## src/rtl/sa_pkg.sv

```systemverilog
// Shared defaults and FSM state encoding for the output-buffer reader slice.
package sa_pkg;

  localparam int DATA_W_DEF = 32;
  localparam int ADDR_W_DEF = 4;
  localparam int DEPTH_DEF  = 1 << ADDR_W_DEF;

  typedef enum logic [1:0] {
    RD_IDLE = 2'd0,
    RD_READ = 2'd1,
    RD_DONE = 2'd2
  } rd_state_e;

endpackage

```

## src/rtl/ob_mem.sv

```systemverilog
// Output buffer storage: flop array, per-entry pending bits, sticky overflow.
// OUTPUT_BUFFER_BYPASS_EN lets a same-cycle write to a non-pending entry feed the read port.
module ob_mem
  import sa_pkg::*;
#(
  parameter int DATA_W = DATA_W_DEF,
  parameter int ADDR_W = ADDR_W_DEF
) (
  input  logic              clk,
  input  logic              rst,
  input  logic              i_wr_en,
  input  logic [ADDR_W-1:0] i_wr_addr,
  input  logic [DATA_W-1:0] i_wr_data,
  input  logic              i_fetch,
  input  logic [ADDR_W-1:0] i_rd_addr,
  input  logic              i_clr_overflow,
  output logic              o_rd_avail,
  output logic [DATA_W-1:0] o_rd_data,
  output logic              o_overflow
);

  localparam int DEPTH = 2 ** ADDR_W;

  logic [DATA_W-1:0] r_mem [DEPTH];
  logic [DEPTH-1:0]  r_pending;
  logic [DEPTH-1:0]  w_pending_nxt;
  logic              r_overflow;
  logic              w_collide;
  logic              w_ovf_set;
  logic              w_bypass_hit;

  always_ff @(posedge clk) begin
    if (i_wr_en) r_mem[i_wr_addr] <= i_wr_data;
  end

  assign w_collide = i_wr_en && i_fetch && (i_wr_addr == i_rd_addr);
  assign w_ovf_set = i_wr_en && r_pending[i_wr_addr] && !w_collide;

  // A write racing a fetch of the same entry leaves pending as it was:
  // still set when new data replaced a pending entry, still clear when bypassed.
  always_comb begin
    w_pending_nxt = r_pending;
    if (i_fetch) w_pending_nxt[i_rd_addr] = 1'b0;
    if (i_wr_en) w_pending_nxt[i_wr_addr] = w_collide ? r_pending[i_wr_addr] : 1'b1;
  end

  always_ff @(posedge clk or negedge rst) begin
    if (!rst) begin
      r_pending  <= '0;
      r_overflow <= 1'b0;
    end else begin
      r_pending <= w_pending_nxt;
      if (w_ovf_set)           r_overflow <= 1'b1;
      else if (i_clr_overflow) r_overflow <= 1'b0;
    end
  end

`ifdef OUTPUT_BUFFER_BYPASS_EN
  assign w_bypass_hit = i_wr_en && (i_wr_addr == i_rd_addr) && !r_pending[i_rd_addr];
`else
  assign w_bypass_hit = 1'b0;
`endif

  assign o_rd_avail = r_pending[i_rd_addr] || w_bypass_hit;
  assign o_rd_data  = w_bypass_hit ? i_wr_data : r_mem[i_rd_addr];
  assign o_overflow = r_overflow;

endmodule

```

## src/rtl/output_buffer_reader.sv

```systemverilog
// Drains the accumulator output buffer as a valid/ready stream from a base address for a count.
// Optional OUTPUT_BUFFER_BYPASS_EN (in ob_mem) gives one-cycle write-to-beat latency.
module output_buffer_reader
  import sa_pkg::*;
#(
  parameter int DATA_W = DATA_W_DEF,
  parameter int ADDR_W = ADDR_W_DEF
) (
  input  logic              clk,
  input  logic              rst,
  input  logic              output_buffer_enable,
  input  logic [ADDR_W-1:0] output_buffer_addr,
  input  logic [DATA_W-1:0] output_data,
  input  logic              rd_start,
  input  logic [ADDR_W-1:0] rd_base,
  input  logic [ADDR_W:0]   rd_count,
  input  logic              rd_ready,
  output logic              rd_valid,
  output logic [DATA_W-1:0] rd_data,
  output logic [ADDR_W-1:0] rd_addr,
  output logic              busy,
  output logic              done,
  output logic              overflow,
  input  logic              clr_overflow
);

  localparam int DEPTH = 2 ** ADDR_W;
  localparam logic [ADDR_W:0] DEPTH_CNT = (ADDR_W + 1)'(DEPTH);

  rd_state_e         r_state, w_state_nxt;
  logic [ADDR_W-1:0] r_ptr, w_ptr_nxt;
  logic [ADDR_W:0]   r_remaining, w_remaining_nxt;
  logic              r_valid, w_valid_nxt;
  logic [DATA_W-1:0] r_data, w_data_nxt;
  logic [ADDR_W-1:0] r_addr, w_addr_nxt;
  logic              w_slot_free;
  logic              w_fetch;
  logic              w_avail;
  logic [DATA_W-1:0] w_mem_data;

  function automatic logic [ADDR_W:0] clamp_count(input logic [ADDR_W:0] c);
    return (c > DEPTH_CNT) ? DEPTH_CNT : c;
  endfunction

  ob_mem #(
    .DATA_W(DATA_W),
    .ADDR_W(ADDR_W)
  ) u_mem (
    .clk           (clk),
    .rst           (rst),
    .i_wr_en       (output_buffer_enable),
    .i_wr_addr     (output_buffer_addr),
    .i_wr_data     (output_data),
    .i_fetch       (w_fetch),
    .i_rd_addr     (r_ptr),
    .i_clr_overflow(clr_overflow),
    .o_rd_avail    (w_avail),
    .o_rd_data     (w_mem_data),
    .o_overflow    (overflow)
  );

  always_ff @(posedge clk or negedge rst) begin
    if (!rst) begin
      r_state     <= RD_IDLE;
      r_ptr       <= '0;
      r_remaining <= '0;
      r_valid     <= 1'b0;
      r_data      <= '0;
      r_addr      <= '0;
    end else begin
      r_state     <= w_state_nxt;
      r_ptr       <= w_ptr_nxt;
      r_remaining <= w_remaining_nxt;
      r_valid     <= w_valid_nxt;
      r_data      <= w_data_nxt;
      r_addr      <= w_addr_nxt;
    end
  end

  always_comb begin
    w_state_nxt     = r_state;
    w_ptr_nxt       = r_ptr;
    w_remaining_nxt = r_remaining;
    w_valid_nxt     = r_valid;
    w_data_nxt      = r_data;
    w_addr_nxt      = r_addr;
    w_fetch         = 1'b0;
    w_slot_free     = !r_valid || rd_ready;
    case (r_state)
      RD_IDLE: begin
        if (rd_start) begin
          w_ptr_nxt       = rd_base;
          w_remaining_nxt = clamp_count(rd_count);
          w_state_nxt     = RD_READ;
        end
      end
      RD_READ: begin
        // Stalls on a non-pending entry by simply not advancing the pointer.
        if (w_slot_free) begin
          if (r_remaining != '0) begin
            if (w_avail) begin
              w_fetch         = 1'b1;
              w_data_nxt      = w_mem_data;
              w_addr_nxt      = r_ptr;
              w_valid_nxt     = 1'b1;
              w_ptr_nxt       = r_ptr + ADDR_W'(1);
              w_remaining_nxt = r_remaining - (ADDR_W + 1)'(1);
            end else begin
              w_valid_nxt = 1'b0;
            end
          end else begin
            w_valid_nxt = 1'b0;
            w_state_nxt = RD_DONE;
          end
        end
      end
      RD_DONE: w_state_nxt = RD_IDLE;
      default: w_state_nxt = RD_IDLE;
    endcase
  end

  assign rd_valid = r_valid;
  assign rd_data  = r_data;
  assign rd_addr  = r_addr;
  assign busy     = (r_state != RD_IDLE);
  assign done     = (r_state == RD_DONE);

endmodule

```

## config.mk

```make
export PLATFORM = asap7
export DESIGN_NAME = output_buffer_reader
export DESIGN_NICKNAME = d
export VERILOG_FILES = /design/src/rtl/sa_pkg.sv /design/src/rtl/ob_mem.sv /design/src/rtl/output_buffer_reader.sv
export SDC_FILE = /design/constraint.sdc
export NUM_CORES = 1
export LEC_CHECK = 0
export BUFFER_PORTS_ARGS = -buffer_cell BUFx4_ASAP7_75t_R
export CAP_MARGIN = 10
export CORE_MARGIN = 1.2
export CORE_UTILIZATION = 56
export CORNER = WC
export DETAILED_ROUTE_END_ITERATION = 10
export PLACE_DENSITY = 0.85
export SETUP_SLACK_MARGIN = 5.0
export SLEW_MARGIN = 20
export SYNTH_ARGS = -nofsm -noshare
export SYNTH_HDL_FRONTEND = slang
export SYNTH_SLANG_ARGS = --single-unit
```

## constraint.sdc

```tcl
# times in ps, capacitances in fF
create_clock -name clk -period 485 [get_ports clk]
set_input_delay 24.25 -clock clk [delete_from_list [all_inputs] [get_ports clk]]
set_output_delay 24.25 -clock clk [all_outputs]
set_load 1 [all_outputs]
```

==> impl_metrics.sql, run 1 <==
INSERT INTO impl_metrics (metric_group, metric, value, unit) VALUES
('die', 'die-height', '29.0', 'um'),
('job', 'maxCapViolations', '0', ''),
('logic_synthesis', 'yosysSeqAreaShare', '0.439', ''),
('cts', 'clockBufferDepth', '3', ''),
('cts', 'htreeDepth', '1', ''),
('setup_path', 'timing.critical_path.buf_inv', '3', ''),
('sta', 'finalSetupViolations', '54', ''),
('pwr', 'clkPwrFrac', '0.165', ''),
('setup_path', 'crit_top_cell', 'BUFx6f', ''),
('logic_synthesis', 'synthesis.yosys.warnings', '1', ''),
('die', 'fp-row-count', '97', ''),
('die', 'core', '694', 'um2'),
('global_routing', 'first_global_vias', '25400', ''),
('pwr', 'total_power', '5020', 'uW'),
('finish', 'nets', '3467', ''),
('drt', 'vias', '28600', ''),
('setup_path', 'critical_path_cell_count', '9', ''),
('global_routing', 'grt_overflow', '0', ''),
('pwr', 'p_switching', '1620', 'uW'),
('pwr', 'power_density', '11400', 'mW/mm2'),
('finish', 'area_delta_synth_final', '11.4', '%'),
('pwr', 'cellInternalPower', '3400', 'uW'),
('setup_path', 'critical_path_required', '600', 'ps'),
('sta', 'rsz0062_at_grt', 'yes', ''),
('drt', 'drt_first_iter_violations', '671', ''),
('pwr', 'sw_frac_of_total', '0.323', ''),
('global_routing', 'global_route.usage.total', '0.124', ''),
('cts', 'worst_skew_pair.late_latency', '158', 'ps'),
('drt', 'route.detailed.wl_per_inst', '2.42', 'um'),
('sta', 'max_clock_freq', '1.91', 'GHz'),
('cts', 'tritoncts_num_sinks', '577', ''),
('pwr', 'ir_worst_vdd', '7.09', 'mV'),
('sta', 'slew_viol_final', '0', ''),
('setup_path', 'path_delay_family', 'compound AO/OA/AOI/OAI gates', ''),
('setup_path', 'crit_arrival', '638', 'ps'),
('setup_path', 'critical_path.startpoint_type', 'flip-flop', ''),
('pwr', 'seq_power_share', '0.360', ''),
('logic_synthesis', 'synth-seq-cells', '577', ''),
('cts', 'cts_tree', 'built', ''),
('setup_path', 'path_class', 'flip-flop to flip-flop', ''),
('setup_path', 'worst_setup_path_startpoint', 'r_ptr[1]', ''),
('place', 'numPlacedInstances', '3455', ''),
('finish', 'final.fill_count', '3175', ''),
('logic_synthesis', 'syn_area_per_cell', '0.125', 'um2'),
('global_routing', 'grt_pass1_wl', '13600', 'um'),
('sta', 'finalClockSkew', '21.4', 'ps'),
('drt', 'post_drt_via_cell_ratio', '7.78', ''),
('sta', 'worst_pin_slew', '259', 'ps'),
('worst_hold_path', 'min_from', 'output_data[6]', ''),
('finish', 'antenna_cells', '0', ''),
('place', 'place.port_buffers', '90', ''),
('outcome', 'run_status', 'finished, violations left', ''),
('setup_path', 'slowest_stage', 'DFFASRHQNx1', ''),
('sta', 'setup_ws_final', '-37.7', 'ps'),
('place', 'dp_hpwl', '5450', 'um'),
('die', 'initial_core_util', '0.570', ''),
('die', 'fp.dieW', '29.0', 'um'),
('drt', 'm3RoutedLength', '4430', 'um'),
('outcome', 'failed_checks', 'setup timing', ''),
('drt', 'antenna_left', '0', ''),
('sta', 'final-hold-violation-count', '0', ''),
('logic_synthesis', 'syn-cell-area', '396', 'um2'),
('global_routing', 'grt_start_max_net_pins', '66', ''),
('setup_path', 'setup.worst_path.end', 'rd_data[11]', ''),
('setup_path', 'regToRegStartpoint', 'r_ptr[1]', ''),
('die', 'ioPinCount', '91', ''),
('place', 'globalplace.congestion', '0.563', ''),
('setup_path', 'reg2reg_setup_slack', '-38', 'ps'),
('die', 'design.die.area', '841', 'um2'),
('logic_synthesis', 'synth_cells', '3179', ''),
('setup_path', 'critPathCaptureType', 'flip-flop', '');
[synthesized netlist by cell type]
cell type	instances	area (um2)
AO21x1	560	49.0
DFFHQNx1	512	149
NOR2x1	467	40.9
INVx1	328	14.3
OA211x2	278	32.4
NAND2x1	266	23.3
BUFx2	246	17.9
OR3x1	130	11.4
AND3x1	129	11.3
DFFASRHQNx1	65	24.6
OA21x2	44	4.49
OR4x1	41	4.18
AND2x2	20	1.75
BUFx3	19	1.66
BUFx6f	11	1.60
AOI21x1	10	1.17
AND4x1	9	0.919
OAI21x1	8	0.933
XNOR2x2	8	1.28
BUFx4f	7	0.816
OR5x1	4	0.467
OR2x2	3	0.262
INVx2	2	0.117
OA22x2	2	0.292
OA31x2	2	0.437
AND5x1	1	0.117
AO32x1	1	0.117
BUFx12f	1	0.262
NAND3x2	1	0.292
NOR2x2	1	0.146
OA33x2	1	0.146
TIEHIx1	1	0.0437
XOR2x2	1	0.160
[layer usage]
layer / track usage / up-vias / share of wire
M1: - / 10900 / -
M3: 0.266 / 2108 / 0.50
M2: 0.297 / 15500 / 0.34
M7: 0 / - / 0
M5: 0.0168 / 4 / 0.020
M6: 0 / 0 / 0.00056
M4: 0.0217 / 152 / 0.14
[power groups by stage]
stage	clock, uW	sequential [uW]	combinational (uW)
after global placement	0	1840	2140
after detailed placement	0	1840	2170
after CTS	826	1810	2340
final	828	1810	2390
after floorplan	0	1820	1810
after global routing	856	1820	2490
[cell usage in the layout, fill, tap and decap left out, types with 57 or more instances in the layout]
cell type,synthesis,routed
AO21x1,560,560
DFFHQNx1,512,512
NOR2x1,467,467
INVx1,328,326
OA211x2,278,278
NAND2x1,266,265
BUFx2,246,221
OR3x1,130,130
AND3x1,129,129
BUFx4,0,90
DFFASRHQNx1,65,65
TIEHIx1,1,65
BUFx6f,11,57
[cell families (layout without fill, tap and decap cells)]
group | count (synthesis) | in the layout | synth area share
AOI/OAI and AO/OA | 906 | 906 | 0.225
and+or+nand+nor | 1072 | 1072 | 0.240
other | 1 | 65 | 0.000110
xor gates and xnor gates | 9 | 9 | 0.00364
buffers and inverters | 614 | 811 | 0.0928
DFF | 577 | 577 | 0.439
[stage by stage]
| stage | cell area [um2] | hold WS, ps | TNS [ps] |
|---|---|---|---|
| after CTS | 440 | 0.168 | -905 |
| after detailed placement | 410 | 49.8 | -1168 |
| after global routing | 441 | 0.577 | -1870 |
| after floorplan | 399 | -4.00 | 0 |
| after global placement | 410 | 49.6 | -1032 |
| final | 441 | 3.95 | -1401 |
[worst register-to-register path: cells and delay by family, from the launching register on]
| kind | cells | stage delay [ps] |
|---|---|---|
| simple gates | 3 | 95 |
| compound gates | 3 | 162 |
| flops | 1 | 103 |
| buf+inv | 3 | 126 |
[worst min-delay path by stage]
| stage | slack (ps) | depth (start not counted) | endpoint |
|---|---|---|---|
| 6_report | 4 | 4 | u_mem.r_mem[2][6] |
| 5_1_grt | 0.6 | 4 | u_mem.r_mem[9][7] |
| 4_1_cts | 0.2 | 5 | u_mem.o_overflow |
| 3_5_place_dp | 50 | 1 | rd_data[24] |
| 3_3_place_gp | 50 | 1 | rd_data[24] |
| 2_1_floorplan | -4 | 0 | r_ptr[0] |
[sequential cells by signal, summed over array words and instances (netlist names)]
name              count
r_ptr                 4
r_state               2
u_mem.r_pending      16
r_remaining           5
u_mem.o_overflow      1
rd_data              32
u_mem.r_mem         512
rd_valid              1
rd_addr               4
[final cells by class]
type                    instances  area (um2)  share of cell area
multi-input cells            1987         185               0.420
well taps                     243        7.09              0.0161
tie cells                      65        2.84             0.00644
inverters                     330        14.6              0.0330
clock buffers                  49        12.6              0.0285
repair buffers                424        43.6              0.0987
clock inverters                 8        1.28             0.00291
flip-flops and latches        577         174               0.394
[what timing repair did]
item                                   in CTS  in global routing
setup endpoints to repair                  54                 60
hold buffers                              155                  3
setup buffers                               3                  1
pin swaps                                  15                 11
endpoints found under the hold margin     592                  4
gates resized for setup                    69                 11
gates cloned                                6                  1
No activity file was read; power rests on OpenSTA's default activity.
==> run 2, diff against run 1 <==
--- a/config.mk
+++ b/config.mk
@@ -8,10 +8,10 @@
 export BUFFER_PORTS_ARGS = -buffer_cell BUFx4_ASAP7_75t_R
 export CAP_MARGIN = 10
 export CORE_MARGIN = 1.2
-export CORE_UTILIZATION = 56
+export CORE_UTILIZATION = 62
 export CORNER = WC
 export DETAILED_ROUTE_END_ITERATION = 10
-export PLACE_DENSITY = 0.85
+export PLACE_DENSITY = 0.89
 export SETUP_SLACK_MARGIN = 5.0
 export SLEW_MARGIN = 20
 export SYNTH_ARGS = -nofsm -noshare
==> constraint.sdc (replaced) <==
# times in ps, capacitances in fF
create_clock -name clk -period 490 [get_ports clk]
set_input_delay 24.5 -clock clk [delete_from_list [all_inputs] [get_ports clk]]
set_output_delay 24.5 -clock clk [all_outputs]
set_load 1 [all_outputs]
==> impl_metrics.sql, run 2 (synthesized netlist as in run 1, its figures left out) <==
INSERT INTO impl_metrics (metric_group, metric, value, unit) VALUES
('outcome', 'run_status', 'finished, violations left', ''),
('outcome', 'failed_checks', 'hold timing, setup timing', ''),
('pwr', 'sw_frac_of_total', '0.325', ''),
('place', 'globalplace.congestion', '0.565', ''),
('place', 'numPlacedInstances', '3418', ''),
('sta', 'worst_hold_margin', '-0.871', 'ps'),
('drt', 'route.detailed.wl_per_inst', '2.49', 'um'),
('place', 'dp_hpwl', '5670', 'um'),
('pwr', 'clkPwrFrac', '0.175', ''),
('cts', 'cts_root_buffer', 'BUFx8', ''),
('global_routing', 'global_route.peak_usage_layer', 'M2', ''),
('sta', 'rsz0062_at_grt', 'yes', ''),
('sta', 'period_share', '1.07', ''),
('drt', 'm3RoutedLength', '4440', 'um'),
('setup_path', 'crit_fanout', '22', ''),
('finish', 'final_common_cell', 'AO21x1', ''),
('cts', 'clockBufferDepth', '3', ''),
('drt', 'm4_length', '1440', 'um'),
('drt', 'dr.pass1.iters', '4', ''),
('finish', 'multi_input_area', '185', 'um2'),
('finish', 'sequential_cell_area', '174', 'um2'),
('setup_path', 'crit_chain', 'BUFx10, BUFx12f, BUFx12f, BUFx6f, NAND2x1, OA211x2, OR3x1, AND3x1, OR4x1, OA21x2', ''),
('pwr', 'cellInternalPower', '3300', 'uW'),
('drt', 'vias', '28700', ''),
('finish', 'area_delta_synth_final', '9.31', '%'),
('setup_path', 'critical_path_cell_count', '10', ''),
('drt', 'antenna_left', '0', ''),
('setup_path', 'worst_path_largest_cell_delay', '89', 'ps'),
('finish', 'layout-drive-gt1-share', '0.229', ''),
('finish', 'finish.cell_count_without_fillers', '3594', ''),
('global_routing', 'grt_util_m3', '0.288', ''),
('cts', 'clkTransAtPathRegs', '36', 'ps'),
('job', 'maxCapViolations', '0', ''),
('pwr', 'total_power', '4890', 'uW'),
('finish', 'regMostFlops', 'u_mem.r_mem', ''),
('setup_path', 'reg2regPathDepth', '10', ''),
('sta', 'worst_pin_slew', '227', 'ps'),
('pwr', 'ir_worst_vdd', '3.83', 'mV'),
('setup_path', 'critPathCaptureType', 'flip-flop', ''),
('place', 'place.port_buffers', '90', ''),
('finish', 'most-common-layout-cells', 'AO21x1, DFFHQNx1, NOR2x1', ''),
('cts', 'htreeDepth', '1', ''),
('sta', 'finalSetupViolations', '48', ''),
('sta', 'setup_ws_final', '-36.5', 'ps'),
('finish', 'largest_register_ffs', '512', ''),
('finish', 'antenna_cells', '0', ''),
('setup_path', 'path_delay_family', 'buffers and inverters', ''),
('cts', 'cts_tree', 'built', ''),
('sta', 'min_tclk_post_route', '526', 'ps'),
('cts', 'tritoncts.num_buffers', '30', ''),
('pwr', 'seq_power_share', '0.366', ''),
('global_routing', 'grtUsagem4', '0.0325', ''),
('pwr', 'p_switching', '1590', 'uW'),
('die', 'fp.dieW', '27.7', 'um'),
('global_routing', 'first_global_vias', '26100', ''),
('setup_path', 'path_class', 'flip-flop to flip-flop', ''),
('cts', 'worst_skew_pair.late_latency', '154', 'ps'),
('finish', 'nets', '3388', ''),
('setup_path', 'timing.critical_path.buf_inv', '4', ''),
('worst_hold_path', 'worst_hold_path_type', 'primary input to flip-flop', ''),
('pwr', 'combPwrFrac', '0.459', ''),
('setup_path', 'critical_path.startpoint_type', 'flip-flop', ''),
('global_routing', 'global_route.usage.total', '0.138', ''),
('pwr', 'power_density', '11300', 'mW/mm2'),
('setup_path', 'crit_arrival', '657', 'ps'),
('setup_path', 'crit_top_cell', 'BUFx12f', ''),
('die', 'die-height', '27.7', 'um'),
('setup_path', 'slowest_stage', 'DFFASRHQNx1', ''),
('sta', 'final-hold-violation-count', '2', ''),
('die', 'fp-row-count', '93', ''),
('cts', 'tritoncts_num_sinks', '577', ''),
('die', 'core', '633', 'um2'),
('finish', 'final.fill_count', '2735', ''),
('sta', 'max_slew_headroom', '0.291', ''),
('worst_hold_path', 'worstHoldPathCells', '4', ''),
('die', 'initial_core_util', '0.625', ''),
('drt', 'm2_length', '2810', 'um'),
('drt', 'detail_route.wirelength', '8960', 'um'),
('sta', 'finalClockSkew', '21.5', 'ps'),
('drt', 'post_drt_via_cell_ratio', '7.98', ''),
('global_routing', 'grtUsagem2', '0.323', ''),
('pwr', 'power_leakage', '4.73', 'uW'),
('sta', 'max_clock_freq', '1.90', 'GHz'),
('die', 'design.die.area', '766', 'um2'),
('global_routing', 'grt_start_max_net_pins', '55', ''),
('setup_path', 'critical_path_required', '621', 'ps'),
('global_routing', 'grt_pass1_wl', '13800', 'um'),
('drt', 'drcViolationCount', '0', ''),
('drt', 'drt_first_iter_violations', '689', ''),
('global_routing', 'grt_overflow', '0', ''),
('die', 'ioPinCount', '91', ''),
('sta', 'slew_viol_final', '0', '');
[run 2: layout make-up]
class	count	area share
timing repair buffer	346	0.0804
tie	65	0.00657
inverter	330	0.0336
tap	233	0.0157
multi-input combinational	1987	0.428
clock inverter	9	0.00229
sequential	577	0.402
clock buffer	47	0.0315
[run 2: worst register-to-register path, stage by stage, from the launching register on]
cell	delay, ps
DFFASRHQNx1	89
BUFx10	49
BUFx12f	48
BUFx12f	52
BUFx6f	44
NAND2x1	14
OA211x2	54
OR3x1	45
AND3x1	28
OR4x1	57
OA21x2	28
[run 2: timing repair]
| action | in CTS | in global routing |
|---|---|---|
| pin swaps | 1 | 6 |
| hold buffers | 112 | 0 |
| hold endpoints to repair | 577 | 0 |
| setup buffers | 7 | 1 |
| endpoints found under the setup margin | 56 | 62 |
[run 2: stage by stage]
stage / worst slack [ps] / setup TNS [ps] / hold slack [ps] / utilization / instance area (um2)
2_1_floorplan: 8.08 / 0 / -3.75 / - / 399
3_3_place_gp: -34.3 / -887 / 71.6 / 0.643 / 407
3_5_place_dp: -39.8 / -1212 / 72.9 / 0.643 / 407
4_1_cts: -34.8 / -1038 / 0.0853 / 0.681 / 431
5_1_grt: -43.3 / -1392 / 0.694 / 0.684 / 433
6_report: -36.5 / -996 / -0.871 / 0.684 / 433
[run 2: worst paths after layout]
check,start,end,slack (ps)
hold reg to reg,u_mem.r_pending[3],u_mem.r_pending[3],90
setup / recovery,r_ptr[1],rd_data[1],-36
min in group asynchronous,rst,rd_addr[2],10
setup reg to reg,r_ptr[1],rd_data[1],-36
max in group asynchronous,rst,rd_data[4],399
hold / removal,output_data[31],u_mem.r_mem[9][31],-0.9
[run 2: power groups by stage]
stage | Sequential, uW | Combinational (uW) | Clock (uW)
after detailed placement | 1820 | 2120 | 0
after floorplan | 1800 | 1800 | 0
after global routing | 1810 | 2330 | 882
final | 1790 | 2240 | 855
after global placement | 1820 | 2080 | 0
after CTS | 1790 | 2180 | 850
[run 2: metal layers]
layer  part of all wire  vias to the layer above
M1                    -                    10800
M2                 0.31                    15200
M3                 0.50                     2433
M4                 0.16                      243
M5                0.029                        4
M6              0.00011                        0
M7                    0                        -
==> run 3, diff against run 2 <==
==> constraint.sdc (replaced) <==
# times in ps, capacitances in fF
create_clock -name clk -period 490 [get_ports clk]
set_input_delay 0 -clock clk [delete_from_list [all_inputs] [get_ports clk]]
set_output_delay 0 -clock clk [all_outputs]
set_load 1 [all_outputs]
==> impl_metrics.sql, run 3 (synthesized netlist as in run 1, its figures left out) <==
INSERT INTO impl_metrics (metric_group, metric, value, unit) VALUES
('setup_path', 'crit_chain', 'BUFx10, BUFx12f, BUFx3, OA211x2, OR3x1, OA211x2, OR4x1, OA21x2', ''),
('die', 'fp-row-count', '93', ''),
('finish', 'layout-drive-gt1-share', '0.247', ''),
('cts', 'cts_root_buffer', 'BUFx8', ''),
('global_routing', 'global_route.usage.total', '0.139', ''),
('outcome', 'failed_checks', 'setup timing', ''),
('die', 'core', '633', 'um2'),
('pwr', 'sw_frac_of_total', '0.327', ''),
('drt', 'drcViolationCount', '0', ''),
('drt', 'antenna_left', '0', ''),
('pwr', 'ir_worst_vdd', '4.32', 'mV'),
('cts', 'clkTransAtPathRegs', '27', 'ps'),
('finish', 'area_delta_synth_final', '10.6', '%'),
('sta', 'finalClockSkew', '18.3', 'ps'),
('sta', 'finalSetupViolations', '40', ''),
('drt', 'm2_length', '2920', 'um'),
('sta', 'period_share', '1.07', ''),
('setup_path', 'reg2reg_setup_slack', '-36', 'ps'),
('setup_path', 'critical_path.startpoint_type', 'flip-flop', ''),
('pwr', 'power_leakage', '4.79', 'uW'),
('pwr', 'clkPwrFrac', '0.174', ''),
('sta', 'worst_hold_margin', '2.41', 'ps'),
('drt', 'post_drt_via_cell_ratio', '7.95', ''),
('pwr', 'combPwrFrac', '0.458', ''),
('sta', 'slew_viol_final', '0', ''),
('place', 'place_area', '407', 'um2'),
('die', 'design.die.area', '766', 'um2'),
('finish', 'finish.instance_area', '438', 'um2'),
('pwr', 'cellInternalPower', '3280', 'uW'),
('drt', 'detail_route.wirelength', '9120', 'um'),
('cts', 'cts_tree', 'built', ''),
('finish', 'largest_register_ffs', '512', ''),
('setup_path', 'critPathCaptureType', 'flip-flop', ''),
('sta', 'max_slew_headroom', '0.211', ''),
('die', 'initial_core_util', '0.625', ''),
('pwr', 'seq_power_share', '0.367', ''),
('die', 'die-height', '27.7', 'um'),
('setup_path', 'crit_top_cell', 'OA211x2', ''),
('drt', 'm3RoutedLength', '4580', 'um'),
('worst_hold_path', 'worst_hold_path_type', 'primary input to flip-flop', ''),
('die', 'fp.dieW', '27.7', 'um'),
('setup_path', 'timing.critical_path.buf_inv', '3', ''),
('pwr', 'p_switching', '1590', 'uW'),
('setup_path', 'path_delay_family', 'buffers and inverters', ''),
('setup_path', 'crit_arrival', '657', 'ps'),
('finish', 'regMostFlops', 'u_mem.r_mem', ''),
('place', 'detailedPlace.worstSlack', '-29.9', 'ps'),
('finish', 'final.fill_count', '2766', ''),
('sta', 'min_tclk_post_route', '526', 'ps'),
('cts', 'tritoncts.num_buffers', '30', ''),
('die', 'ioPinCount', '91', ''),
('job', 'maxCapViolations', '0', ''),
('setup_path', 'slowest_stage', 'DFFASRHQNx1', ''),
('setup_path', 'worst_path_largest_cell_delay', '94', 'ps'),
('sta', 'final-hold-violation-count', '0', ''),
('pwr', 'power_density', '11100', 'mW/mm2'),
('drt', 'route.detailed.wl_per_inst', '2.48', 'um'),
('setup_path', 'crit_fanout', '25', ''),
('setup_path', 'path_class', 'flip-flop to flip-flop', ''),
('finish', 'antenna_cells', '0', ''),
('sta', 'worst_pin_slew', '253', 'ps'),
('drt', 'dr.pass1.iters', '4', ''),
('sta', 'max_clock_freq', '1.90', 'GHz'),
('global_routing', 'grt_pass1_wl', '13900', 'um'),
('drt', 'vias', '29200', ''),
('global_routing', 'grt_overflow', '0', ''),
('place', 'place.port_buffers', '90', ''),
('cts', 'htreeDepth', '1', ''),
('sta', 'rsz0062_at_grt', 'yes', ''),
('sta', 'setup_ws_final', '-35.5', 'ps'),
('outcome', 'run_status', 'finished, violations left', ''),
('cts', 'worst_skew_pair.late_latency', '152', 'ps'),
('setup_path', 'critical_path_required', '621', 'ps'),
('place', 'globalplace.congestion', '0.580', ''),
('cts', 'clockBufferDepth', '3', ''),
('cts', 'tritoncts_num_sinks', '577', ''),
('drt', 'drt_first_iter_violations', '845', ''),
('global_routing', 'first_global_vias', '26500', ''),
('drt', 'm4_length', '1450', 'um'),
('pwr', 'total_power', '4880', 'uW'),
('finish', 'most-common-layout-cells', 'AO21x1, DFFHQNx1, NOR2x1', ''),
('finish', 'final_common_cell', 'AO21x1', ''),
('finish', 'nets', '3467', ''),
('finish', 'core_occupancy_in_the_finished_layout', '0.692', ''),
('place', 'dp_hpwl', '5630', 'um'),
('global_routing', 'grt_start_max_net_pins', '51', '');
==> run 3: cell types whose count changed in the layout (fill, tap and decap cells not counted), moves of 2 or more <==
cell          previous run  this run
BUFx12f                 11         6
BUFx2                  164       238
BUFx3                   20        24
BUFx4f                   3         5
BUFx5                   12        15
BUFx8                    4         6
CKINVDCx6p67             0         2
==> run 3: power by group through the flow <==
stage               registers [uW]  logic (uW)  clock network (uW)
finish                        1790        2240                 851
global placement              1820        2080                   0
floorplan                     1800        1800                   0
global route                  1810        2320                 877
detailed placement            1830        2110                   0
CTS                           1790        2200                 847
==> run 3: worst register-to-register path: cells and delay by family (launching register included) <==
kind                   cells  stage delay, ps
buffers and inverters      3             173
AOI/OAI and AO/OA          3             135
and+or+nand+nor            2             106
DFF                        1              94
==> run 3: stage by stage <==
step	TNS, ps	instances
floorplan	0	3243
global placement	-788	3423
detailed placement	-838	3423
CTS	-373	3673
global route	-1064	3673
finish	-801	3673
==> run 3: routing by layer <==
layer | vias to the layer above | global-route usage | share of wire
M7 | - | 0 | 0
M6 | 0 | 0 | 0
M5 | 0 | 0.0176 | 0.019
M4 | 195 | 0.0277 | 0.16
M3 | 2453 | 0.299 | 0.50
M2 | 15700 | 0.327 | 0.32
M1 | 10900 | - | -
==> run 3: cell type report <==
cell class,count,area [um2],area share
multi-input cells,1987,185,0.423
well taps,233,6.79,0.0155
repair buffers,425,39.7,0.0906
clock inverters,12,1.56,0.00356
inverters,330,14.5,0.0332
clock buffers,44,13.2,0.0301
flip-flops and latches,577,174,0.397
tie cells,65,2.84,0.00649
==> run 3: timing repair <==
item                                    CTS  global route
setup buffers                             3             0
cloned                                    0             0
endpoints found under the hold margin   595             0
pin swaps                                 0             1
endpoints found under the setup margin   51            55
hold buffers                            191             0
==> run 3: worst paths after layout <==
path | to | start | cells after the start
max | rd_data[1] | r_ptr[1] | 8
min | u_mem.r_mem[11][22] | output_data[22] | 5
max reg2reg | rd_data[1] | r_ptr[1] | 8
min reg2reg | u_mem.r_pending[3] | u_mem.r_pending[3] | 1
max in group asynchronous | r_state[1] | rst | 8
min in group asynchronous | rd_data[28] | rst | 7
